This run uses the ASAP7 PDK with modified .lib files. The gates' delay, capacitance and power values were changed, so the results differ from those of the original ASAP7. The other PDK files (.lef, .gds, wire RC) are unchanged.

--- config.mk ---
export PLATFORM = asap7
export DESIGN_NAME = control_unit_fft_iter_pipe
export DESIGN_NICKNAME = d
export VERILOG_FILES = /design/src/rtl/control_unit_fft_iter_pipe.sv
export SDC_FILE = /design/constraint.sdc
export NUM_CORES = 1
export LEC_CHECK = 0
export ABC_AREA = 1
export BC_NLDM_LIB_FILES = /design/modified/asap7sc7p5t_AO_RVT_FF_nldm_211120.lib /design/modified/asap7sc7p5t_INVBUF_RVT_FF_nldm_220122.lib /design/modified/asap7sc7p5t_OA_RVT_FF_nldm_211120.lib /design/modified/asap7sc7p5t_SIMPLE_RVT_FF_nldm_211120.lib /design/modified/asap7sc7p5t_SEQ_RVT_FF_nldm_220123.lib
export BUFFER_PORTS_ARGS = -buffer_cell BUFx3_ASAP7_75t_R
export CORE_MARGIN = 0.75
export CORE_UTILIZATION = 45
export CORNER = BC
export DETAILED_ROUTE_END_ITERATION = 10
export PLACE_DENSITY = 0.72
export SYNTH_ARGS = -nofsm -noshare
export SYNTH_HDL_FRONTEND = slang
export SYNTH_SLANG_ARGS = --single-unit
--- constraint.sdc ---
# times in ps, capacitances in fF
create_clock -name clk_i -period 200 [get_ports clk_i]
set_input_delay 40 -clock clk_i [delete_from_list [all_inputs] [get_ports clk_i]]
set_output_delay 40 -clock clk_i [all_outputs]
set_load 3 [all_outputs]
--- src/rtl/control_unit_fft_iter_pipe.sv ---
// Pipelined read/write-back sequencer for the iterative in-place FFT core.
// Reads one butterfly per enabled cycle and drains each layer before starting the next.
module control_unit_fft_iter_pipe #(
  parameter int LAYERS      = 5,
  parameter int BUTTERFLYES = 16,
  parameter int LayWL       = 3,
  parameter int ButtWL      = 4,
  parameter int RD_LAT      = 1,
  parameter int BUT_LAT     = 2
) (
  input  logic              clk_i,
  input  logic              rst_i,
  input  logic              en_i,
  input  logic              start_i,
  input  logic              abort_i,
  input  logic [LayWL-1:0]  lay_num_i,
  output logic              rd_en_o,
  output logic [ButtWL-1:0] rd_but_o,
  output logic [LayWL-1:0]  rd_lay_o,
  output logic              first_o,
  output logic              wr_en_o,
  output logic [ButtWL-1:0] wr_but_o,
  output logic [LayWL-1:0]  wr_lay_o,
  output logic              lay_en_o,
  output logic              busy_o,
  output logic              done_o
);

  localparam int PIPE  = RD_LAT + BUT_LAT;
  localparam int CntWL = (PIPE > 1) ? $clog2(PIPE) : 1;
  localparam logic [ButtWL-1:0] LastBut   = ButtWL'(BUTTERFLYES - 1);
  localparam logic [LayWL-1:0]  MaxLay    = LayWL'(LAYERS);
  localparam logic [CntWL-1:0]  LastDrain = CntWL'(PIPE - 1);

  typedef enum logic [1:0] {IDLE, ISSUE, DRAIN} state_t;

  state_t            state_q;
  logic              rdEn_q;
  logic [ButtWL-1:0] rdBut_q;
  logic [LayWL-1:0]  rdLay_q;
  logic [LayWL-1:0]  nl_q;
  logic [LayWL-1:0]  nl_d;
  logic [CntWL-1:0]  drainCnt_q;
  logic              done_q;
  logic              pipeVld_q [PIPE];
  logic [ButtWL-1:0] pipeBut_q [PIPE];
  logic [LayWL-1:0]  pipeLay_q [PIPE];

  // A zero or out-of-range depth request falls back to the full transform.
  always_comb begin
    nl_d = lay_num_i;
    if (lay_num_i == '0 || lay_num_i > MaxLay) nl_d = MaxLay;
  end

  always_ff @(posedge clk_i) begin
    if (rst_i) begin
      state_q    <= IDLE;
      rdEn_q     <= 1'b0;
      rdBut_q    <= '0;
      rdLay_q    <= '0;
      nl_q       <= MaxLay;
      drainCnt_q <= '0;
      done_q     <= 1'b0;
      for (int i = 0; i < PIPE; i++) begin
        pipeVld_q[i] <= 1'b0;
        pipeBut_q[i] <= '0;
        pipeLay_q[i] <= '0;
      end
    end else if (abort_i) begin
      state_q    <= IDLE;
      rdEn_q     <= 1'b0;
      drainCnt_q <= '0;
      done_q     <= 1'b0;
      for (int i = 0; i < PIPE; i++) begin
        pipeVld_q[i] <= 1'b0;
        pipeBut_q[i] <= '0;
        pipeLay_q[i] <= '0;
      end
    end else if (en_i) begin
      pipeVld_q[0] <= rdEn_q;
      pipeBut_q[0] <= rdBut_q;
      pipeLay_q[0] <= rdLay_q;
      for (int i = 1; i < PIPE; i++) begin
        pipeVld_q[i] <= pipeVld_q[i-1];
        pipeBut_q[i] <= pipeBut_q[i-1];
        pipeLay_q[i] <= pipeLay_q[i-1];
      end
      done_q <= 1'b0;
      case (state_q)
        IDLE: begin
          if (start_i) begin
            nl_q       <= nl_d;
            rdBut_q    <= '0;
            rdLay_q    <= '0;
            drainCnt_q <= '0;
            rdEn_q     <= 1'b1;
            state_q    <= ISSUE;
          end
        end
        ISSUE: begin
          if (rdBut_q == LastBut) begin
            rdEn_q     <= 1'b0;
            drainCnt_q <= '0;
            state_q    <= DRAIN;
          end else begin
            rdBut_q <= rdBut_q + ButtWL'(1);
          end
        end
        // After PIPE drain cycles the last write of the layer is on the outputs.
        DRAIN: begin
          if (drainCnt_q == LastDrain) begin
            drainCnt_q <= '0;
            if (rdLay_q < nl_q - LayWL'(1)) begin
              rdLay_q <= rdLay_q + LayWL'(1);
              rdBut_q <= '0;
              rdEn_q  <= 1'b1;
              state_q <= ISSUE;
            end else begin
              state_q <= IDLE;
              done_q  <= 1'b1;
            end
          end else begin
            drainCnt_q <= drainCnt_q + CntWL'(1);
          end
        end
        default: state_q <= IDLE;
      endcase
    end
  end

  assign rd_en_o  = rdEn_q & en_i;
  assign rd_but_o = rdBut_q;
  assign rd_lay_o = rdLay_q;
  assign first_o  = rd_en_o && (rdLay_q == '0);
  assign wr_en_o  = pipeVld_q[PIPE-1] & en_i;
  assign wr_but_o = pipeBut_q[PIPE-1];
  assign wr_lay_o = pipeLay_q[PIPE-1];
  assign lay_en_o = wr_en_o && (wr_but_o == LastBut);
  assign busy_o   = (state_q != IDLE);
  assign done_o   = done_q & en_i;

endmodule

--- asap7_excerpts/config.mk ---
# Some lines of asap7/config.mk
# A value set with ?= is a default, which the design's own settings replace.
export DONT_USE_CELLS          = *x1p*_ASAP7* *xp*_ASAP7*
export DONT_USE_CELLS          += SDF* ICG*
export MIN_ROUTING_LAYER       ?= M2
export MIN_CLK_ROUTING_LAYER   ?= M4
export MAX_ROUTING_LAYER       ?= M7
--- asap7_excerpts/tech.lef ---
# Some lines of asap7/lef/asap7_tech_1x_201209.lef
LAYER M1
  TYPE ROUTING ;
  DIRECTION VERTICAL ;
  PITCH 0.036 ;
  WIDTH 0.018 ;
END M1
LAYER M2
  TYPE ROUTING ;
  DIRECTION HORIZONTAL ;
  WIDTH 0.018 ;
  PITCH 0.045 0.036 ;
END M2
LAYER M3
  TYPE ROUTING ;
  DIRECTION VERTICAL ;
  PITCH 0.036 ;
  WIDTH 0.018 ;
END M3
LAYER M4
  TYPE ROUTING ;
  DIRECTION HORIZONTAL ;
  PITCH 0.048 ;
  WIDTH 0.024 ;
END M4
LAYER M5
  TYPE ROUTING ;
  DIRECTION VERTICAL ;
  PITCH 0.048 ;
  WIDTH 0.024 ;
END M5
LAYER M6
  TYPE ROUTING ;
  DIRECTION HORIZONTAL ;
  PITCH 0.064 ;
  WIDTH 0.032 ;
END M6
LAYER M7
  TYPE ROUTING ;
  DIRECTION VERTICAL ;
  PITCH 0.064 ;
  WIDTH 0.032 ;
  TYPE ROUTING ;
  DIRECTION VERTICAL ;
END M7
# Some lines of asap7/lef/asap7sc7p5t_28_R_1x_220121a.lef
SITE asap7sc7p5t
  CLASS CORE ;
  SIZE 0.054 BY 0.270 ;
END asap7sc7p5t
--- asap7_excerpts/setRC.tcl ---
# Some lines of asap7/setRC.tcl
# Resistance in kohm and capacitance in fF, per um of wire. Final timing uses extracted values instead.
set_layer_rc -layer M2 -resistance 4.62311E-02 -capacitance 1.84542E-01
set_layer_rc -layer M3 -resistance 3.63251E-02 -capacitance 1.53955E-01
set_layer_rc -layer M4 -resistance 2.03083E-02 -capacitance 1.89434E-01
set_layer_rc -layer M5 -resistance 1.93005E-02 -capacitance 1.71593E-01
set_layer_rc -layer M6 -resistance 1.18619E-02 -capacitance 1.76146E-01
set_layer_rc -layer M7 -resistance 1.25311E-02 -capacitance 1.47030E-01
set_wire_rc -signal -resistance 3.23151E-02 -capacitance 1.73323E-01
set_wire_rc -clock -resistance 5.13971E-02 -capacitance 1.44549E-01
--- asap7_excerpts/modified/cells.lib ---
/* modified .lib: these are not the original PDK's values */
/* An excerpt, not the whole library; the values are the modified ones that the flow read. It holds,
   for a selection of cell families, the type with the most total area after synthesis of the first
   run. Some cells of the worst setup path after layout of the first run are included. Delay tables
   are given for some arcs of that path, cut to the rows and columns near its slews and loads. The
   other tables are samples, cut to their first index points. Units and nominal conditions, the same
   in each file, are given once. Everything else is left out. */
/* /design/modified/asap7sc7p5t_AO_RVT_FF_nldm_211120.lib (modified) */
library (asap7sc7p5t_AO_RVT_FF_nldm_211120) {
  delay_model : table_lookup;
  capacitive_load_unit (1,ff);
  leakage_power_unit : "1pW";
  time_unit : "1ps";
  voltage_unit : "1V";
  nom_voltage : 0.77;
  lu_table_template (delay_template_7x7_x1) {
    variable_1 : input_net_transition;
    variable_2 : total_output_net_capacitance;
  }
  power_lut_template (power_template_7x7_x1) {
    variable_1 : input_transition_time;
    variable_2 : total_output_net_capacitance;
  }
  cell (AO21x2_ASAP7_75t_R) {
    area : 0.10206;
    pin (Y) {
      direction : output;
      function : "(A1 * A2) + (B)";
      timing () {
        related_pin : "A2";
        timing_sense : positive_unate;
        timing_type : combinational;
        cell_fall (delay_template_7x7_x1) {
          index_1 ("5, 10, 20");
          index_2 ("2.88, 5.76");
          values ( \
            "21.895, 26.5749", \
            "23.4085, 28.1064", \
            "26.8432, 31.5147" \
          );
        }
      }
    }
    pin (A1) {
      direction : input;
      capacitance : 0.613439;
    }
    pin (A2) {
      direction : input;
      capacitance : 0.629202;
    }
    pin (B) {
      direction : input;
      capacitance : 0.629453;
    }
  }
  cell (AO22x1_ASAP7_75t_R) {
    area : 0.13122;
    leakage_power () {
      value : 79.0654;
    }
    pin (Y) {
      direction : output;
      function : "(A1 * A2) + (B1 * B2)";
      internal_power () {
        related_pin : "B2";
        when : "(!A1 * !A2 * B1)";
        rise_power (power_template_7x7_x1) {
          index_1 ("5, 10, 20");
          index_2 ("0.72, 1.44");
          values ( \
            "0.0968778, 0.100839", \
            "0.0935908, 0.0973211", \
            "0.0906789, 0.0931734" \
          );
        }
      }
    }
    pin (A1) {
      direction : input;
      capacitance : 0.41097;
    }
    pin (A2) {
      direction : input;
      capacitance : 0.446582;
    }
    pin (B1) {
      direction : input;
      capacitance : 0.435091;
    }
    pin (B2) {
      direction : input;
      capacitance : 0.461468;
    }
  }
}
/* /design/modified/asap7sc7p5t_INVBUF_RVT_FF_nldm_220122.lib (modified) */
library (asap7sc7p5t_INVBUF_RVT_FF_nldm_211120) {
  lu_table_template (delay_template_7x7_x1) {
    variable_1 : input_net_transition;
    variable_2 : total_output_net_capacitance;
  }
  power_lut_template (power_template_7x7_x1) {
    variable_1 : input_transition_time;
    variable_2 : total_output_net_capacitance;
  }
  cell (BUFx2_ASAP7_75t_R) {
    area : 0.0729;
    leakage_power () {
      value : 62.6246;
    }
    pin (Y) {
      direction : output;
      function : "A";
      timing () {
        related_pin : "A";
        timing_sense : positive_unate;
        timing_type : combinational;
        cell_rise (delay_template_7x7_x1) {
          index_1 ("5, 10");
          index_2 ("1.44, 2.88");
          values ( \
            "12.063, 14.2371", \
            "13.5125, 15.681" \
          );
        }
      }
    }
    pin (A) {
      direction : input;
      capacitance : 0.588583;
    }
  }
  cell (INVx1_ASAP7_75t_R) {
    area : 0.04374;
    leakage_power () {
      value : 45.9888;
    }
    pin (Y) {
      direction : output;
      function : "!A";
      timing () {
        related_pin : "A";
        timing_sense : negative_unate;
        timing_type : combinational;
        cell_rise (delay_template_7x7_x1) {
          index_1 ("5, 10, 20");
          index_2 ("0.72, 1.44, 2.88");
          values ( \
            "6.641, 9.16615, 14.1108", \
            "8.53086, 11.3164, 16.2388", \
            "11.2054, 14.9054, 20.7358" \
          );
        }
      }
      internal_power () {
        related_pin : "A";
        rise_power (power_template_7x7_x1) {
          index_1 ("5, 10");
          index_2 ("0.72, 1.44, 2.88");
          values ( \
            "0.0952295, 0.0980776, 0.100415", \
            "0.0916897, 0.0934038, 0.0951386" \
          );
        }
      }
    }
    pin (A) {
      direction : input;
      capacitance : 0.731576;
    }
  }
}
/* /design/modified/asap7sc7p5t_OA_RVT_FF_nldm_211120.lib (modified) */
library (asap7sc7p5t_OA_RVT_FF_nldm_211120) {
  lu_table_template (delay_template_7x7_x1) {
    variable_1 : input_net_transition;
    variable_2 : total_output_net_capacitance;
  }
  cell (OAI21x1_ASAP7_75t_R) {
    area : 0.11664;
    leakage_power () {
      value : 95.2376;
    }
    pin (Y) {
      direction : output;
      function : "(!A1 * !A2) + (!B)";
      timing () {
        related_pin : "A1";
        timing_sense : negative_unate;
        timing_type : combinational;
        cell_rise (delay_template_7x7_x1) {
          index_1 ("5, 10");
          index_2 ("0.72, 1.44");
          values ( \
            "7.85282, 9.82624", \
            "9.40341, 11.3459" \
          );
        }
      }
    }
    pin (A1) {
      direction : input;
      capacitance : 1.5738;
    }
    pin (A2) {
      direction : input;
      capacitance : 1.37023;
    }
    pin (B) {
      direction : input;
      capacitance : 1.75119;
    }
  }
}
/* /design/modified/asap7sc7p5t_SIMPLE_RVT_FF_nldm_211120.lib (modified) */
library (asap7sc7p5t_SIMPLE_RVT_FF_nldm_250407) {
  lu_table_template (delay_template_7x7) {
    variable_1 : input_net_transition;
    variable_2 : total_output_net_capacitance;
  }
  cell (AND2x4_ASAP7_75t_R) {
    area : 0.1458;
    pin (Y) {
      direction : output;
      function : "(A * B)";
      timing () {
        related_pin : "B";
        timing_sense : positive_unate;
        timing_type : combinational;
        cell_fall (delay_template_7x7) {
          index_1 ("20, 40");
          index_2 ("2.88, 5.76");
          values ( \
            "20.9131, 23.4625", \
            "26.2735, 28.9621" \
          );
        }
      }
    }
    pin (A) {
      direction : input;
      capacitance : 1.60217;
    }
    pin (B) {
      direction : input;
      capacitance : 1.54397;
    }
  }
  cell (AND3x1_ASAP7_75t_R) {
    area : 0.08748;
    cell_leakage_power : 84.4718;
    leakage_power () {
      value : 84.4718;
    }
    pin (Y) {
      direction : output;
      function : "(A * B * C)";
    }
    pin (A) {
      direction : input;
      capacitance : 0.927717;
    }
    pin (B) {
      direction : input;
      capacitance : 0.869675;
    }
    pin (C) {
      direction : input;
      capacitance : 0.916492;
    }
  }
  cell (NAND2x1_ASAP7_75t_R) {
    area : 0.08748;
    cell_leakage_power : 56.9578;
    leakage_power () {
      value : 56.9578;
    }
    pin (Y) {
      direction : output;
      function : "(!A) + (!B)";
    }
    pin (A) {
      direction : input;
      capacitance : 1.32715;
    }
    pin (B) {
      direction : input;
      capacitance : 1.32908;
    }
  }
  cell (NAND2x2_ASAP7_75t_R) {
    area : 0.1458;
    pin (Y) {
      direction : output;
      function : "(!A) + (!B)";
      timing () {
        related_pin : "A";
        timing_sense : negative_unate;
        timing_type : combinational;
        cell_fall (delay_template_7x7) {
          index_1 ("10, 20, 40");
          index_2 ("1.44, 2.88");
          values ( \
            "8.54308, 10.7675", \
            "9.97263, 12.5409", \
            "11.675, 14.9486" \
          );
        }
      }
    }
    pin (A) {
      direction : input;
      capacitance : 2.58188;
    }
    pin (B) {
      direction : input;
      capacitance : 2.73276;
    }
  }
  cell (NOR2x1_ASAP7_75t_R) {
    area : 0.08748;
    cell_leakage_power : 67.8919;
    leakage_power () {
      value : 67.8919;
    }
    pin (Y) {
      direction : output;
      function : "(!A * !B)";
    }
    pin (A) {
      direction : input;
      capacitance : 1.18749;
    }
    pin (B) {
      direction : input;
      capacitance : 1.20357;
    }
  }
  cell (NOR2x2_ASAP7_75t_R) {
    area : 0.1458;
    pin (Y) {
      direction : output;
      function : "(!A * !B)";
      timing () {
        related_pin : "B";
        timing_sense : negative_unate;
        timing_type : combinational;
        cell_rise (delay_template_7x7) {
          index_1 ("10, 20, 40");
          index_2 ("1.44, 2.88, 5.76");
          values ( \
            "11.1457, 14.2735, 19.9721", \
            "13.7937, 17.9368, 24.6446", \
            "17.347, 22.7177, 31.4986" \
          );
        }
      }
    }
    pin (A) {
      direction : input;
      capacitance : 2.29806;
    }
    pin (B) {
      direction : input;
      capacitance : 2.42697;
    }
  }
  cell (OR2x6_ASAP7_75t_R) {
    area : 0.17496;
    pin (Y) {
      direction : output;
      function : "(A) + (B)";
      timing () {
        related_pin : "B";
        timing_sense : positive_unate;
        timing_type : combinational;
        cell_fall (delay_template_7x7) {
          index_1 ("5, 10, 20");
          index_2 ("2.88, 5.76, 11.52");
          values ( \
            "15.0679, 16.7236, 19.4146", \
            "16.059, 17.714, 20.4068", \
            "17.9652, 19.6164, 22.3034" \
          );
        }
      }
    }
    pin (A) {
      direction : input;
      capacitance : 1.51363;
    }
    pin (B) {
      direction : input;
      capacitance : 1.50717;
    }
  }
  cell (OR4x1_ASAP7_75t_R) {
    area : 0.10206;
    cell_leakage_power : 47.8031;
    leakage_power () {
      value : 47.8031;
    }
    pin (Y) {
      direction : output;
      function : "(A) + (B) + (C) + (D)";
    }
    pin (A) {
      direction : input;
      capacitance : 0.893425;
    }
    pin (B) {
      direction : input;
      capacitance : 0.834557;
    }
    pin (C) {
      direction : input;
      capacitance : 0.832774;
    }
    pin (D) {
      direction : input;
      capacitance : 0.857402;
    }
  }
  cell (XOR2x2_ASAP7_75t_R) {
    area : 0.16038;
    cell_leakage_power : 123.022;
    leakage_power () {
      value : 123.022;
    }
    pin (Y) {
      direction : output;
      function : "(A * !B) + (!A * B)";
      timing () {
        related_pin : "A";
        timing_sense : non_unate;
        timing_type : combinational;
        cell_rise (delay_template_7x7) {
          index_1 ("5, 10, 20");
          index_2 ("1.44, 2.88");
          values ( \
            "35.9105, 39.9295", \
            "38.1916, 42.217", \
            "42.1587, 46.1875" \
          );
        }
      }
    }
    pin (A) {
      direction : input;
      capacitance : 1.18503;
    }
    pin (B) {
      direction : input;
      capacitance : 1.28727;
    }
  }
}
/* /design/modified/asap7sc7p5t_SEQ_RVT_FF_nldm_220123.lib (modified) */
library (asap7sc7p5t_SEQ_RVT_FF_nldm_220123) {
  lu_table_template (delay_template_7x7) {
    variable_1 : input_net_transition;
    variable_2 : total_output_net_capacitance;
  }
  power_lut_template (passive_power_template_7x1) {
    variable_1 : input_transition_time;
  }
  cell (DFFHQNx1_ASAP7_75t_R) {
    area : 0.2916;
    leakage_power () {
      value : 114.53;
    }
    pin (QN) {
      direction : output;
      function : "IQN";
    }
    pin (CLK) {
      direction : input;
      capacitance : 0.53245;
      internal_power () {
        when : "(!D * !QN)";
        fall_power (passive_power_template_7x1) {
          index_1 ("5, 10");
          values ( \
            "0.503657, 0.499592" \
          );
        }
      }
    }
    pin (D) {
      direction : input;
      capacitance : 0.633777;
    }
    ff (IQN,IQNN) {
      clocked_on : "CLK";
      next_state : "!D";
    }
  }
  cell (DFFHQNx2_ASAP7_75t_R) {
    area : 0.30618;
    pin (QN) {
      direction : output;
      function : "IQN";
      timing () {
        related_pin : "CLK";
        timing_sense : non_unate;
        timing_type : rising_edge;
        cell_fall (delay_template_7x7) {
          index_1 ("20, 40");
          index_2 ("5.76, 11.52");
          values ( \
            "50.9584, 60.0641", \
            "54.63, 63.7342" \
          );
        }
      }
    }
    pin (CLK) {
      direction : input;
      capacitance : 0.532398;
    }
    pin (D) {
      direction : input;
      capacitance : 0.633984;
    }
    ff (IQN,IQNN) {
      clocked_on : "CLK";
      next_state : "!D";
    }
  }
}
# results with the modified .lib
* Word-level counts from Yosys, hierarchy flattened
Memories as Yosys holds them, arrays and structs flattened.
Index checks and enable logic that the tools add are counted.
** Cells by class
- $add $sub $neg :: 4
- $lt $le $gt $ge :: 2
- Equality and inequality tests :: 10
- Muxes and demuxes :: 54
- Bitwise operators :: 22
- Reduce and logical (&&, ||, !) cells :: 16
** Operators by type and width (number)
- $mux W4 :: 10
- $mux W3 :: 10
- $mux W1 :: 23
- $or A1 B1 Y1 :: 18
- $mux W2 :: 6
- $pmux W2 S3 :: 2
- $pmux W4 S3 :: 1
- $reduce_and A4 Y1 :: 3
- $reduce_and A6 Y1 :: 2
- $ne A2 B2 Y1 const B :: 5
- $eq A4 B4 Y1 const B :: 2
- $reduce_and A7 Y1 :: 1
- $logic_not A3 Y1 :: 2
- $pmux W3 S2 :: 1
- $add A4 B1 Y4 const B :: 1
- $eq A2 B2 Y1 const B :: 2
- $reduce_bool A2 Y1 :: 2
- $add A3 B1 Y3 const B :: 1
- $and A1 B1 Y1 :: 3
- $gt A3 B3 Y1 const B :: 1
- $lt A3 B3 Y1 :: 1
- $pmux W1 S3 :: 1
- $reduce_bool A3 Y1 :: 1
- $sub A3 B1 Y3 const B :: 1
- 7 further kinds :: 8
** Word-level totals
- Register bits :: 16
- RAM bits :: 24
- Input port bits :: 8
- Output and inout bits :: 20
- Logic and storage cells :: 118
- Memories kept :: 3
** Memories
- pipeBut_q :: depth 3, bits a word 4, read ports 3, clocked after Yosys merged registers in 0, wr ports 3, line 46 : logic [ButtWL-1:0] pipeBut_q [PIPE];
- pipeLay_q :: depth 3, bits a word 3, read ports 3, clocked after Yosys merged registers in 0, wr ports 3, line 47 : logic [LayWL-1:0] pipeLay_q [PIPE];
- pipeVld_q :: depth 3, bits a word 1, read ports 3, clocked after Yosys merged registers in 0, wr ports 3, line 45 : logic pipeVld_q [PIPE];

* Logic depth before layout (Yosys ltp)
Gate-level depths: netlist of the first run.
- Word-level depth :: 5
- Gate-level depth with buffers :: 9
- Gate-level depth less buffers :: 9

* Least setup slack after synthesis of the first run
No wires, ideal clock.
- Kind :: register to register
- From :: register rdLay_q[0], in the netlist rd_lay_o[0]
- To :: register rdBut_q[3], in the netlist rd_but_o[3]
- Setup time :: 13.8 ps
- Arrival :: 186.9 ps
- Data required time :: 186.2 ps
- Slack :: -0.7 ps
- Stages on the path, launching flop included :: 9
- Path buffers :: 0
- Clock period less this slack :: 200.7 ps
- Cells stage by stage :: DFFHQNx1 > INVx2 > NAND2x1 > AOI21x1 > OR2x2 > OAI21x1 > AOI21x1 > OR3x1 > AOI21x1
** On the way
- Word-level cells in the longest chain between the ends :: 3
** Ends and longest elaborated chain
- start, declared :: line 40 : logic [LayWL-1:0] rdLay_q;
- start signal, assigned :: line 114 : rdLay_q <= rdLay_q + LayWL'(1);
- $lt A3 B3 Y1 :: line 113 : if (rdLay_q < nl_q - LayWL'(1)) begin
- $ne A2 B2 Y1 (no source line)
- $reduce_and A7 Y1 (no source line)
- end signal, assigned :: line 106 : rdBut_q <= rdBut_q + ButtWL'(1);
- end, declared :: line 39 : logic [ButtWL-1:0] rdBut_q;
No other way between the ends.
A chain may end at the register's enable or synchronous reset.

* Worst setup path in the final report of the first run
- From :: register state_q[0]
- To :: register rdBut_q[2], in the netlist rd_but_o[2]
** On the way
- Word-level cells in the longest chain between the ends :: 3
- Elaborated cells on any way between the ends :: 10
- Classes of those cells :: 6 x eq/ne; 1 x mux; 3 x reduce/logical
** Ends and longest elaborated chain
- start, declared :: line 37 : state_t state_q;
- start signal, assigned :: line 57 : state_q <= IDLE;
- start signal, assigned :: line 70 : state_q <= IDLE;
- start signal, assigned :: line 97 : state_q <= ISSUE;
- $eq A2 B1 Y1 (tied with other cells) :: line 89 : case (state_q)
- $ne A2 B2 Y1 (no source line) or $reduce_bool A3 Y1 (tied branches)
- $reduce_and A7 Y1 (no source line)
Parallel ways exist; a longest one is shown, timed or not.

* Use of the excerpt's cells after synthesis of the first run
** Cells by type
- DFFHQNx1 :: number 40, area 11.664 µm²
- AO22x1 :: number 23, area 3.018 µm²
- INVx1 :: number 46, area 2.012 µm²
- BUFx2 :: number 13, area 0.948 µm²
- OAI21x1 :: number 8, area 0.933 µm²
- NOR2x1 :: number 10, area 0.875 µm²
- NAND2x1 :: number 9, area 0.787 µm²
- OR4x1 :: number 6, area 0.612 µm²
- AND3x1 :: number 5, area 0.437 µm²
- NOR2x2 :: number 3, area 0.437 µm²
- AND2x4 :: number 2, area 0.292 µm²
- OR2x6 :: number 1, area 0.175 µm²
- XOR2x2 :: number 1, area 0.160 µm²
- NAND2x2 :: number 1, area 0.146 µm²
- AO21x2 :: number 1, area 0.102 µm²
- other types (15) :: number 56, area 5.788 µm²
- total :: number 225, area 28.387 µm²

* Slew, load and delay along the final worst setup path of the first run
Loads are pin plus wire capacitance. Wire resistance can move a delay away from a plain table lookup.
** Launch
- Kind :: register to register
- Clock arrival at the launching flip-flop :: 36.7 ps
** Arc by arc
- DFFHQNx2 :: pins CLK->QN, edge in and out rise->fall, wire delay to the input 0.0 ps, input transition 25.3 ps, output load 6.62 fF, cell delay 53.0 ps
- AND2x4 :: pins B->Y, edge in and out fall->fall, wire delay to the input 0.4 ps, input transition 29.5 ps, output load 2.47 fF, cell delay 23.0 ps
- AO21x2 :: pins A2->Y, edge in and out fall->fall, wire delay to the input 0.1 ps, input transition 8.2 ps, output load 5.61 fF, cell delay 27.2 ps
- NOR2x2 :: pins B->Y, edge in and out fall->rise, wire delay to the input 0.3 ps, input transition 21.3 ps, output load 5.15 fF, cell delay 23.5 ps
- NAND2x2 :: pins A->Y, edge in and out rise->fall, wire delay to the input 0.4 ps, input transition 32.3 ps, output load 2.31 fF, cell delay 12.8 ps
- OR2x6 :: pins B->Y, edge in and out fall->fall, wire delay to the input 0.1 ps, input transition 15.1 ps, output load 6.85 fF, cell delay 19.0 ps
- OR3x1 :: pins B->Y, edge in and out fall->fall, wire delay to the input 0.2 ps, input transition 9.9 ps, output load 1.32 fF, cell delay 18.3 ps
- AOI21x1 :: pins A2->Y, edge in and out fall->rise, wire delay to the input 0.2 ps, input transition 9.5 ps, output load 0.70 fF, cell delay 9.8 ps
** End of the path
- Arrival :: 225.0 ps
- Data required time :: 230.1 ps
- Slack :: 5.1 ps

# results with the modified .lib
==> results of run 1 <==
==> layout make-up <==
cell class	instances	area, um^2
Sequential cell	40	11.7
Fill cell	339	27.5
Inverter	53	2.48
Clock inverter	2	0.131
Timing Repair Buffer	54	4.78
Tap cell	58	1.69
Clock buffer	6	0.437
Multi-Input combinational cell	117	13.0
==> worst max-delay path, stage by stage, from the launching register on <==
cell      delay (ps)
DFFHQNx2          53
AND2x4            23
AO21x2            27
NOR2x2            24
NAND2x2           13
OR2x6             19
OR3x1             18
AOI21x1           10
==> worst max path at each step <==
stage	startpoint	end	slack, ps	depth (start not counted)
finish	state_q[0]	rd_but_o[2]	5	7
global route	rd_but_o[0]	rdEn_q	-0.3	8
CTS	state_q[0]	rd_but_o[2]	0.02	7
detailed placement	state_q[0]	rd_but_o[2]	-6	7
global placement	state_q[0]	rd_but_o[1]	-2	7
floorplan	rd_lay_o[0]	rd_but_o[3]	-0.7	8
==> cells in the final DEF (no fill, tap or decap), drive strengths merged <==
cell     n
OA21     1
OR2      7
AO21    10
NAND2   10
XOR2     1
DFFHQN  40
AND3     5
AO32     2
AOI21   15
AOI211   2
OR4      6
OAI21    8
AOI221   1
AO221    1
AND2     6
AO22    23
OR3      4
BUF     60
OR5      1
AND5     1
NOR2    13
INV     55
==> power breakdown <==
part | total (mW) | switching [mW] | internal (mW)
sequential | 0.212 | 0.00293 | 0.209
clock | 0.127 | 0.103 | 0.0237
combinational | 0.0609 | 0.0417 | 0.0192
total | 0.400 | 0.148 | 0.252
==> synth_stat cells (all sizes together) (2+ instances only) <==
cell type and n:
OR2 7, BUF 15, NOR2 13, AOI21 15
AO32 2, OAI21 8, AND3 5, INV 53
AND2 6, OR3 4, NAND2 10, AOI211 2
DFFHQN 40, OR4 6, AO22 23, AO21 10
==> sequential cells by signal, summed over array words and instances, names as in the netlist <==
| name | cells |
|---|---|
| pipeBut_q | 12 |
| pipeLay_q | 9 |
| rd_but_o | 4 |
| nl_q | 3 |
| pipeVld_q | 3 |
| rd_lay_o | 3 |
| drainCnt_q | 2 |
| state_q | 2 |
| done_q | 1 |
| rdEn_q | 1 |
==> cell families after synthesis <==
logic type,count (synthesis)
xor+xnor,1
flops,40
compound gates,63
simple gates,53
buf+inv,68
==> metal layers <==
layer,up-vias,wire [um],GRT usage
M7,-,0,0
M6,0,0,0
M5,0,11,0.0218
M4,18,34,0.0250
M3,78,212,0.128
M2,968,189,0.146
M1,821,-,-
==> timing repair <==
action / CTS / global route
setup buffers: 0 / 7
hold buffers: 0 / 0
pin swaps: 1 / 6
endpoints found under the setup margin: 6 / 5
gates resized for setup: 1 / 1
==> flow_summary_export.csv, run 1 <==
group,metric,value,unit
run_status,outcome,"completed",
logic_synthesis,yosys.area_share.adder,0,
logic_synthesis,yosys_most_used_dff,"DFFHQNx1",
place,place_area,33.0,um^2
floorplanning,start_util,0.460,
cells_and_area,fin_nets,279,
cells_and_area,antenna_cells,0,
logic_synthesis,yosys.area_share.simple,0.184,
clock_tree,clk_latency,37,ps
logic_synthesis,async_flop_share,0,
floorplanning,placement_rows,29,
hold_path,hold_depth,2,
clock_tree,cts_root_buf,"BUFx2",
place,place.gp.congestion,0.505,
timing,relSlewSlack,0.820,
logic_synthesis,synth_compound_area_frac,0.269,
place,dp_cells,315,
timing,hold_viol_final,0,
logic_synthesis,syn_area_per_cell,0.126,um^2
worst_setup_path,end_kind,"flop",
worst_setup_path,path_class,"flop to flop",
power,power.density,11700,nW/um^2
worst_setup_path,worstPathArrival,225,ps
hold_path,min_from,"rst_i",
logic_synthesis,synth_comb_area_leader,"compound AO/OA/AOI/OAI gates",
place,dp_hpwl,354,um
clock_tree,cts_max_level,2,
hold_path,holdPathEnd,"rd_but_o[1]",
timing,worstMarginPinSlew,57.6,ps
global_routing,grt_pass1_wl,746,um
logic_synthesis,synth_area,28.4,um^2
worst_setup_path,r2r_slack,5,ps
timing,setup_viol,0,
logic_synthesis,synth_cells,225,
floorplanning,coreArea,61.7,um^2
worst_setup_path,critPathMaxFanout,5,
power,ir_drop,2.28,mV
timing,holdWs,11.7,ps
power,totalPowerFinal,400,uW
worst_setup_path,reg2reg_depth,7,
worst_setup_path,timing.rr.end,"rd_but_o[2]",
hold_path,hp-class,"input pin to flop",
timing,setup_slack,5.12,ps
cells_and_area,drive_gt1_frac,0.338,
floorplanning,io_pins,28,
logic_synthesis,ys_ff_latch,40,
timing,final.period_utilization,0.974,
logic_synthesis,synth.distinct_cells,30,
cells_and_area,final_cell_count_no_fill,330,
global_routing,overflow,0,
floorplanning,die_h,9.44,um
drt,dr.first_iter.drc_count,35,
flow_run,cap_violations,0,
drt,ant_nets,0,
drt,vias,1885,
place,port_buffers,27,
logic_synthesis,synth_xor_area_frac,0.00565,
timing,fin_skew,2.74,ps
worst_setup_path,start_kind,"flop",
worst_setup_path,crit_required,230,ps
floorplanning,die-width,9.44,um
power,leakage,19.7,nW
drt,routedWlPerCell,1.35,um
timing,fin_setup_tns,0,ps
logic_synthesis,ys_seq_area_frac,0.411,
logic_synthesis,yosysTopAreaCell,"DFFHQNx1",
logic_synthesis,yosys-top-cells-area,"DFFHQNx1 41%, AO22x1 11%, INVx1 7.1%",
clock_tree,cts.sinks,40,
clock_tree,cts.path.max_buffers,2,
clock_tree,cts_tree,"done",
floorplanning,die_area,89.2,um^2
global_routing,grt_max_degree,26,
drt,via_per_inst,5.71,
cells_and_area,fin_util,0.555,
drt,wirelength,447,um
logic_synthesis,synth.net_count,233,
cells_and_area,final_area,34.2,um^2
global_routing,track_usage,0.0655,
logic_synthesis,yosys.area.top_type_share,0.411,
global_routing,grt_pass1_vias,1756,
place,dp_slack,-5.88,ps
timing,fmax,5130,MHz
clock_tree,clkTransAtPathRegs,25,ps
clock_tree,cts_buffers,5,
drt,post-route-drc-count,0,
drt,drtPass1Iterations,2,
worst_setup_path,r2r_start,"state_q[0]",
timing,period_needed,195,ps
logic_synthesis,synth_warnings,1,
timing,maxSlewViolCount,0,
cells_and_area,syn_to_final_growth,20.6,%
Power figures use the tool's default switching activity.
==> inputs of run 2 (changes only) <==
--- a/config.mk
+++ b/config.mk
@@ -5,14 +5,13 @@
 export SDC_FILE = /design/constraint.sdc
 export NUM_CORES = 1
 export LEC_CHECK = 0
-export ABC_AREA = 1
 export BC_NLDM_LIB_FILES = /design/modified/asap7sc7p5t_AO_RVT_FF_nldm_211120.lib /design/modified/asap7sc7p5t_INVBUF_RVT_FF_nldm_220122.lib /design/modified/asap7sc7p5t_OA_RVT_FF_nldm_211120.lib /design/modified/asap7sc7p5t_SIMPLE_RVT_FF_nldm_211120.lib /design/modified/asap7sc7p5t_SEQ_RVT_FF_nldm_220123.lib
 export BUFFER_PORTS_ARGS = -buffer_cell BUFx3_ASAP7_75t_R
 export CORE_MARGIN = 0.75
 export CORE_UTILIZATION = 45
 export CORNER = BC
 export DETAILED_ROUTE_END_ITERATION = 10
-export PLACE_DENSITY = 0.72
+export PLACE_DENSITY = 0.71
 export SYNTH_ARGS = -nofsm -noshare
 export SYNTH_HDL_FRONTEND = slang
 export SYNTH_SLANG_ARGS = --single-unit
# results with the modified .lib
==> run 2 against run 1 <==
Against the previous run:
- the flow now finishes with violations (setup timing)
- area after synthesis grew 4.9%
- combinational power grew 20%
- synthesized cell count is 4.9% higher
- clock skew rose by 0.70 ps
- setup slack worse by 10 ps
- sequential share of layout area shrank 0.78 points
- largest power group unchanged
- non-clock buffer count down 6
- clock power increased by 23%
- power up 12%
- sequential cell count is the same
- first-iteration DRC count is 17% higher
==> flow_summary_export.csv, run 2 <==
group,metric,value,unit
hold_path,hp-class,"input pin to flop",
power,clkPwrFrac,0.348,
global_routing,overflow,0,
hold_path,holdPathEnd,"rd_but_o[1]",
timing,relSlewSlack,0.791,
timing,fin_skew,3.43,ps
logic_synthesis,yosys-top-cells-area,"DFFHQNx1 39%, OA211x2 11%, NAND2x1 9.4%",
place,dp_hpwl,366,um
place,dp_cells,318,
power,combinationalPowerShare,0.162,
logic_synthesis,yosysTopAreaCell,"DFFHQNx1",
power,net-switching-power,159,uW
logic_synthesis,ys_ff_latch,40,
cells_and_area,antenna_cells,0,
worst_setup_path,r2r_slack,-5,ps
clock_tree,clk_latency,37,ps
cells_and_area,fin_nets,276,
flow_run,cap_violations,0,
floorplanning,coreArea,63.4,um^2
logic_synthesis,async_flop_share,0,
worst_setup_path,reg2reg_depth,7,
worst_setup_path,timing.rr.end,"rd_but_o[1]",
logic_synthesis,yosys_most_used_dff,"DFFHQNx1",
drt,ant_nets,0,
timing,setup_slack,-5.18,ps
cells_and_area,final_area,35.0,um^2
floorplanning,die_area,92.8,um^2
drt,dr.first_iter.drc_count,41,
worst_setup_path,r2r_start,"rd_lay_o[1]",
clock_tree,cts_buffers,5,
timing,fmax,4870,MHz
global_routing,track_usage,0.0700,
logic_synthesis,synth_warnings,1,
timing,holdWs,17.9,ps
drt,via_per_inst,6.16,
floorplanning,die_h,9.63,um
clock_tree,cts_root_buf,"BUFx2",
cells_and_area,final_common_cell,"BUFx3",
floorplanning,start_util,0.469,
cells_and_area,final_cell_count_no_fill,326,
timing,final.period_utilization,1.03,
place,place.gp.congestion,0.516,
power,power.share.switching,0.353,
cells_and_area,final_cell_mix,"43 x BUFx3, 39 x DFFHQNx1, 32 x NAND2x1",
logic_synthesis,ys_seq_area_frac,0.392,
drt,dr_wl_m3,229,um
global_routing,grt_pass1_vias,1910,
cells_and_area,syn_to_final_growth,17.5,%
timing,setup_viol,6,
power,p_seq_frac,0.490,
floorplanning,placement_rows,29,
clock_tree,cts_max_level,2,
logic_synthesis,syn_area_per_cell,0.126,um^2
power,power.density,12800,nW/um^2
power,p_int,291,uW
clock_tree,ctsHoldBuffers,0,
run_status,violations,"setup timing",
logic_synthesis,synth_cells,236,
cells_and_area,regMostFlops,"pipeBut_q",
power,leakage,21.3,nW
place,port_buffers,27,
worst_setup_path,end_kind,"flop",
floorplanning,io_pins,28,
floorplanning,die-width,9.63,um
run_status,outcome,"complete, but fails checks",
worst_setup_path,critPathMaxFanout,4,
timing,maxSlewViolCount,0,
logic_synthesis,yosys.area.top_type_share,0.392,
drt,routedWlPerCell,1.50,um
global_routing,grt_max_degree,39,
worst_setup_path,start_kind,"flop",
power,totalPowerFinal,449,uW
drt,wl_m2,211,um
logic_synthesis,synth_most_common_cell,"DFFHQNx1",
place,place_area,34.0,um^2
worst_setup_path,path_class,"flop to flop",
timing,rsz0062_at_grt,"true",
power,ir_drop,3.22,mV
drt,drtPass1Iterations,3,
cells_and_area,largest_register_ffs,12,
drt,wl_m4,39,um
drt,vias,2008,
cells_and_area,drive_gt1_frac,0.433,
timing,period_needed,205,ps
logic_synthesis,synth.net_count,244,
clock_tree,cts.sinks,40,
timing,hold_viol_final,0,
timing,worstMarginPinSlew,66.8,ps
clock_tree,cts.path.max_buffers,2,
hold_path,hold_depth,2,
clock_tree,clkTransAtPathRegs,25,ps
hold_path,min_from,"rst_i",
drt,post-route-drc-count,0,
global_routing,grt_pass1_wl,823,um
worst_setup_path,worstPathArrival,233,ps
logic_synthesis,synth.distinct_cells,34,
drt,wirelength,488,um
clock_tree,cts_tree,"done",
logic_synthesis,synth_common_cells,"40 x DFFHQNx1, 32 x NAND2x1, 28 x INVx1, 27 x OA211x2, 19 x BUFx2",
worst_setup_path,crit_required,228,ps
logic_synthesis,synth_area,29.8,um^2
==> run 2: cell count changes in the layout (fill, tap and decap cells not counted), moves of 5 or more <==
cell     previous run  this run
AO22x1             23         0
AOI21x1            15         2
BUFx3              53        43
INVx1              46        26
NAND2x1             9        32
OA211x2             0        27
OA21x2              1         7
OAI21x1             8         3
==> run 2: power by group through the flow <==
stage / logic [mW] / registers (mW) / clock network [mW]
after detailed placement: 0.0725 / 0.229 / 0
final: 0.0728 / 0.220 / 0.156
after CTS: 0.0729 / 0.220 / 0.159
after floorplan: 0.0612 / 0.227 / 0
after global routing: 0.0769 / 0.221 / 0.168
after global placement: 0.0721 / 0.229 / 0
==> run 2: what timing repair did <==
action                                 CTS  global route
setup endpoints to repair                7            11
pin swaps                                4             6
gates resized for setup                  2             1
endpoints found under the hold margin    0             0
setup buffers                            0             1
==> run 2: metrics by stage <==
step                      utilization  worst slack (ps)  TNS (ps)
after detailed placement        0.536             -5.45     -18.8
final                           0.552             -5.18     -21.2
after floorplan                     -             -13.7     -51.1
after global placement          0.536             -3.52     -9.84
after CTS                       0.550             -4.59     -14.4
after global routing            0.552             -12.8     -83.3
==> run 2: logic make-up (layout without fill, tap and decap cells) <==
family	Yosys count	count (layout)	share of synthesized area
xor+xnor	1	1	0.00539
flops	40	40	0.392
simple gates	79	79	0.244
compound gates	61	61	0.242
buf+inv	55	87	0.116
==> run 2: cell type report <==
type / instances / area, um^2
inverters: 32 / 1.62
flip-flops and latches: 40 / 11.7
clock inverters: 1 / 0.0583
clock buffers: 6 / 0.802
multi-input cells: 141 / 14.7
repair buffers: 48 / 4.49
well taps: 58 / 1.69
fillers: 332 / 28.4
==> run 2: worst max-delay path, stage by stage (launching register included) <==
cell and delay [ps]:
DFFHQNx2 54, INVx4 14, AO211x2 20, AO32x2 29, NOR2x2 16, BUFx3 17, AO32x1 31, AOI221x1 14
==> run 2: per-layer routing <==
layer  vias up  global-route usage  part of all wire
M2        1054               0.162              0.43
M7           -                   0                 0
M1         859                   -                 -
M6           0                   0                 0
M3          81               0.135              0.47
M4          14              0.0286             0.080
M5           0              0.0147             0.018
==> run 2: worst max path at each step <==
stage,start,endpoint,slack (ps),cells after the start
final,rd_lay_o[1],rd_but_o[1],-5,7
after global routing,rd_lay_o[1],rdEn_q,-13,8
after CTS,rd_lay_o[1],rd_but_o[1],-5,7
after detailed placement,rd_lay_o[0],rd_lay_o[2],-5,7
after global placement,rd_lay_o[0],rd_lay_o[2],-4,7
after floorplan,rd_lay_o[0],rd_but_o[3],-14,7
==> inputs of run 3 (changes only) <==
--- a/config.mk
+++ b/config.mk
@@ -5,13 +5,14 @@
 export SDC_FILE = /design/constraint.sdc
 export NUM_CORES = 1
 export LEC_CHECK = 0
+export ABC_AREA = 1
 export BC_NLDM_LIB_FILES = /design/modified/asap7sc7p5t_AO_RVT_FF_nldm_211120.lib /design/modified/asap7sc7p5t_INVBUF_RVT_FF_nldm_220122.lib /design/modified/asap7sc7p5t_OA_RVT_FF_nldm_211120.lib /design/modified/asap7sc7p5t_SIMPLE_RVT_FF_nldm_211120.lib /design/modified/asap7sc7p5t_SEQ_RVT_FF_nldm_220123.lib
 export BUFFER_PORTS_ARGS = -buffer_cell BUFx3_ASAP7_75t_R
-export CORE_MARGIN = 0.75
-export CORE_UTILIZATION = 45
+export CORE_MARGIN = 3
+export CORE_UTILIZATION = 50
 export CORNER = BC
 export DETAILED_ROUTE_END_ITERATION = 10
-export PLACE_DENSITY = 0.71
+export PLACE_DENSITY = 0.78
 export SYNTH_ARGS = -nofsm -noshare
 export SYNTH_HDL_FRONTEND = slang
 export SYNTH_SLANG_ARGS = --single-unit
# results with the modified .lib
==> run 3 against run 2 <==
Against the previous run:
- the flow still finishes with violations (setup timing)
- hold slack lost 1.1 ps
- sequential cell count is the same
- register-to-register slack gained 5 ps
- first-iteration DRC count grew 34%
- combinational power shrank 18%
- sequential share of layout area grew 1.5 points
- routed wire length grew 2.0%
- sequential power shrank 4%
- clock power shrank 21%
- die area grew 97%
- clock skew shrank 0.15 ps
- largest cell class unchanged
==> flow_summary_export.csv, run 3 (same netlist as run 1, synthesis figures left out) <==
group,metric,value,unit
run_status,outcome,"complete, but fails checks",
run_status,violations,"setup timing",
worst_setup_path,worstPathArrival,227,ps
drt,wirelength,498,um
timing,period_needed,201,ps
drt,routedWlPerCell,1.56,um
timing,relSlewSlack,0.820,
global_routing,track_usage,0.0336,
cells_and_area,fin_util,0.613,
worst_setup_path,path_class,"flop to flop",
power,p_int,249,uW
global_routing,grt_max_degree,26,
timing,setup_viol,1,
drt,post-route-drc-count,0,
place,dp_slack,-5.21,ps
drt,ant_nets,0,
floorplanning,start_util,0.519,
clock_tree,cts_buffers,5,
clock_tree,cts.sinks,40,
power,combinationalPowerShare,0.151,
power,clkPwrFrac,0.313,
floorplanning,die_area,183,um^2
cells_and_area,regMostFlops,"pipeBut_q",
cells_and_area,fin_nets,273,
floorplanning,die_h,13.5,um
worst_setup_path,critPathMaxFanout,5,
clock_tree,cts.path.max_buffers,2,
power,leakage,19.2,nW
clock_tree,cts_tree,"done",
power,p_seq_frac,0.536,
worst_setup_path,crit_required,226,ps
cells_and_area,seq_area,11.7,um^2
timing,fin_skew,3.28,ps
worst_setup_path,start_kind,"flop",
cells_and_area,antenna_cells,0,
floorplanning,placement_rows,27,
timing,hold_viol_final,0,
floorplanning,io_pins,28,
timing,setup_slack,-0.676,ps
place,port_buffers,27,
cells_and_area,largest_register_ffs,12,
flow_run,cap_violations,0,
global_routing,grt_pass1_vias,1792,
power,ir_drop,2.96,mV
cells_and_area,multi_input_area,13.0,um^2
hold_path,hp-class,"input pin to flop",
place,place.gp.congestion,0.487,
global_routing,grt_pass1_wl,801,um
clock_tree,clkTransAtPathRegs,26,ps
cells_and_area,final_area,33.5,um^2
clock_tree,cts_max_level,2,
drt,via_per_inst,5.86,
floorplanning,coreArea,54.7,um^2
cells_and_area,fillers,320,
power,power.share.switching,0.371,
floorplanning,die-width,13.5,um
clock_tree,clk_latency,37,ps
cells_and_area,syn_to_final_growth,18.1,%
place,dp_cells,309,
clock_tree,cts_root_buf,"BUFx2",
power,net-switching-power,147,uW
place,dp_hpwl,409,um
power,power.density,11800,nW/um^2
timing,fmax,4980,MHz
cells_and_area,final_cell_count_no_fill,319,
cells_and_area,drive_gt1_frac,0.317,
cells_and_area,final_common_cell,"BUFx3",
timing,final.period_utilization,1.00,
worst_setup_path,end_kind,"flop",
place,place_area,32.7,um^2
timing,maxSlewViolCount,0,
drt,vias,1868,
clock_tree,ctsHoldBuffers,0,
timing,worstMarginPinSlew,57.5,ps
cells_and_area,final_cell_mix,"47 x BUFx3, 46 x INVx1, 39 x DFFHQNx1",
drt,drtPass1Iterations,4,
drt,dr.first_iter.drc_count,55,
timing,rsz0062_at_grt,"true",
global_routing,overflow,0,
## run 3: cell types whose count changed in the layout (fill, tap and decap cells not counted), moves of 4 or more
cell     previous run  this run
BUFx3              43        47
OA211x2            27         0
INVx1              26        46
BUFx6f              5         1
OA21x2              7         1
OAI21x1             3         8
AOI21x1             2        15
AND4x1              4         0
NAND2x1            32         9
AO22x1              0        23
## run 3: layout make-up
type                            count  area share
Tap cell                           54      0.0470
Clock inverter                      2     0.00435
Inverter                           53      0.0739
Multi-Input combinational cell    117       0.388
Clock buffer                        5      0.0109
Timing Repair Buffer               48       0.127
Sequential cell                    40       0.348
## run 3: critical path, cell delays in order, from the launching register on
cell and delay [ps]:
DFFHQNx2 53, AND2x4 25, AO21x2 27, NOR2x2 22
NAND2x2 13, OR2x6 20, OR3x1 18, AOI21x1 10
## run 3: final timing paths
path	startpoint	to	slack, ps	cells past startpoint
worst max register to register	state_q[0]	rd_but_o[1]	-0.7	7
worst min register to register	rd_but_o[3]	rd_but_o[3]	37	1
worst min-delay path	rst_i	rd_but_o[2]	17	2
worst max-delay path	state_q[0]	rd_but_o[1]	-0.7	7
## run 3: repair_timing
| item | 4_1_cts | 5_1_grt |
|---|---|---|
| resized for setup | 1 | 0 |
| setup buffers | 1 | 2 |
| pin swaps | 2 | 6 |
| cloned | 0 | 0 |
| endpoints found under the setup margin | 5 | 3 |
## run 3: power by group through the flow
stage	sequential [mW]	clock (mW)	combinational [mW]
final	0.212	0.124	0.0596
after global placement	0.221	0	0.0577
after detailed placement	0.221	0	0.0579
after floorplan	0.221	0	0.0455
after global routing	0.212	0.135	0.0626
after CTS	0.212	0.127	0.0586
## run 3: through the flow
| stage | hold slack (ps) | setup TNS [ps] | total power, mW |
|---|---|---|---|
| final | 16.7 | -0.676 | 0.395 |
| after global routing | 17.1 | -10.7 | 0.410 |
| after CTS | 16.2 | 0 | 0.398 |
| after detailed placement | 36.7 | -11.1 | 0.279 |
| after global placement | 35.3 | -4.16 | 0.278 |
| after floorplan | 34.4 | -0.710 | 0.266 |
## run 3: routing by layer
metal / global-route usage / wire length, um / share of wire
M2: 0.0711 / 195 / 0.39
M3: 0.0653 / 235 / 0.47
M4: 0.0190 / 57 / 0.11
M5: 0.00778 / 10 / 0.020
M6: 0 / 0 / 0
M7: 0 / 0 / 0
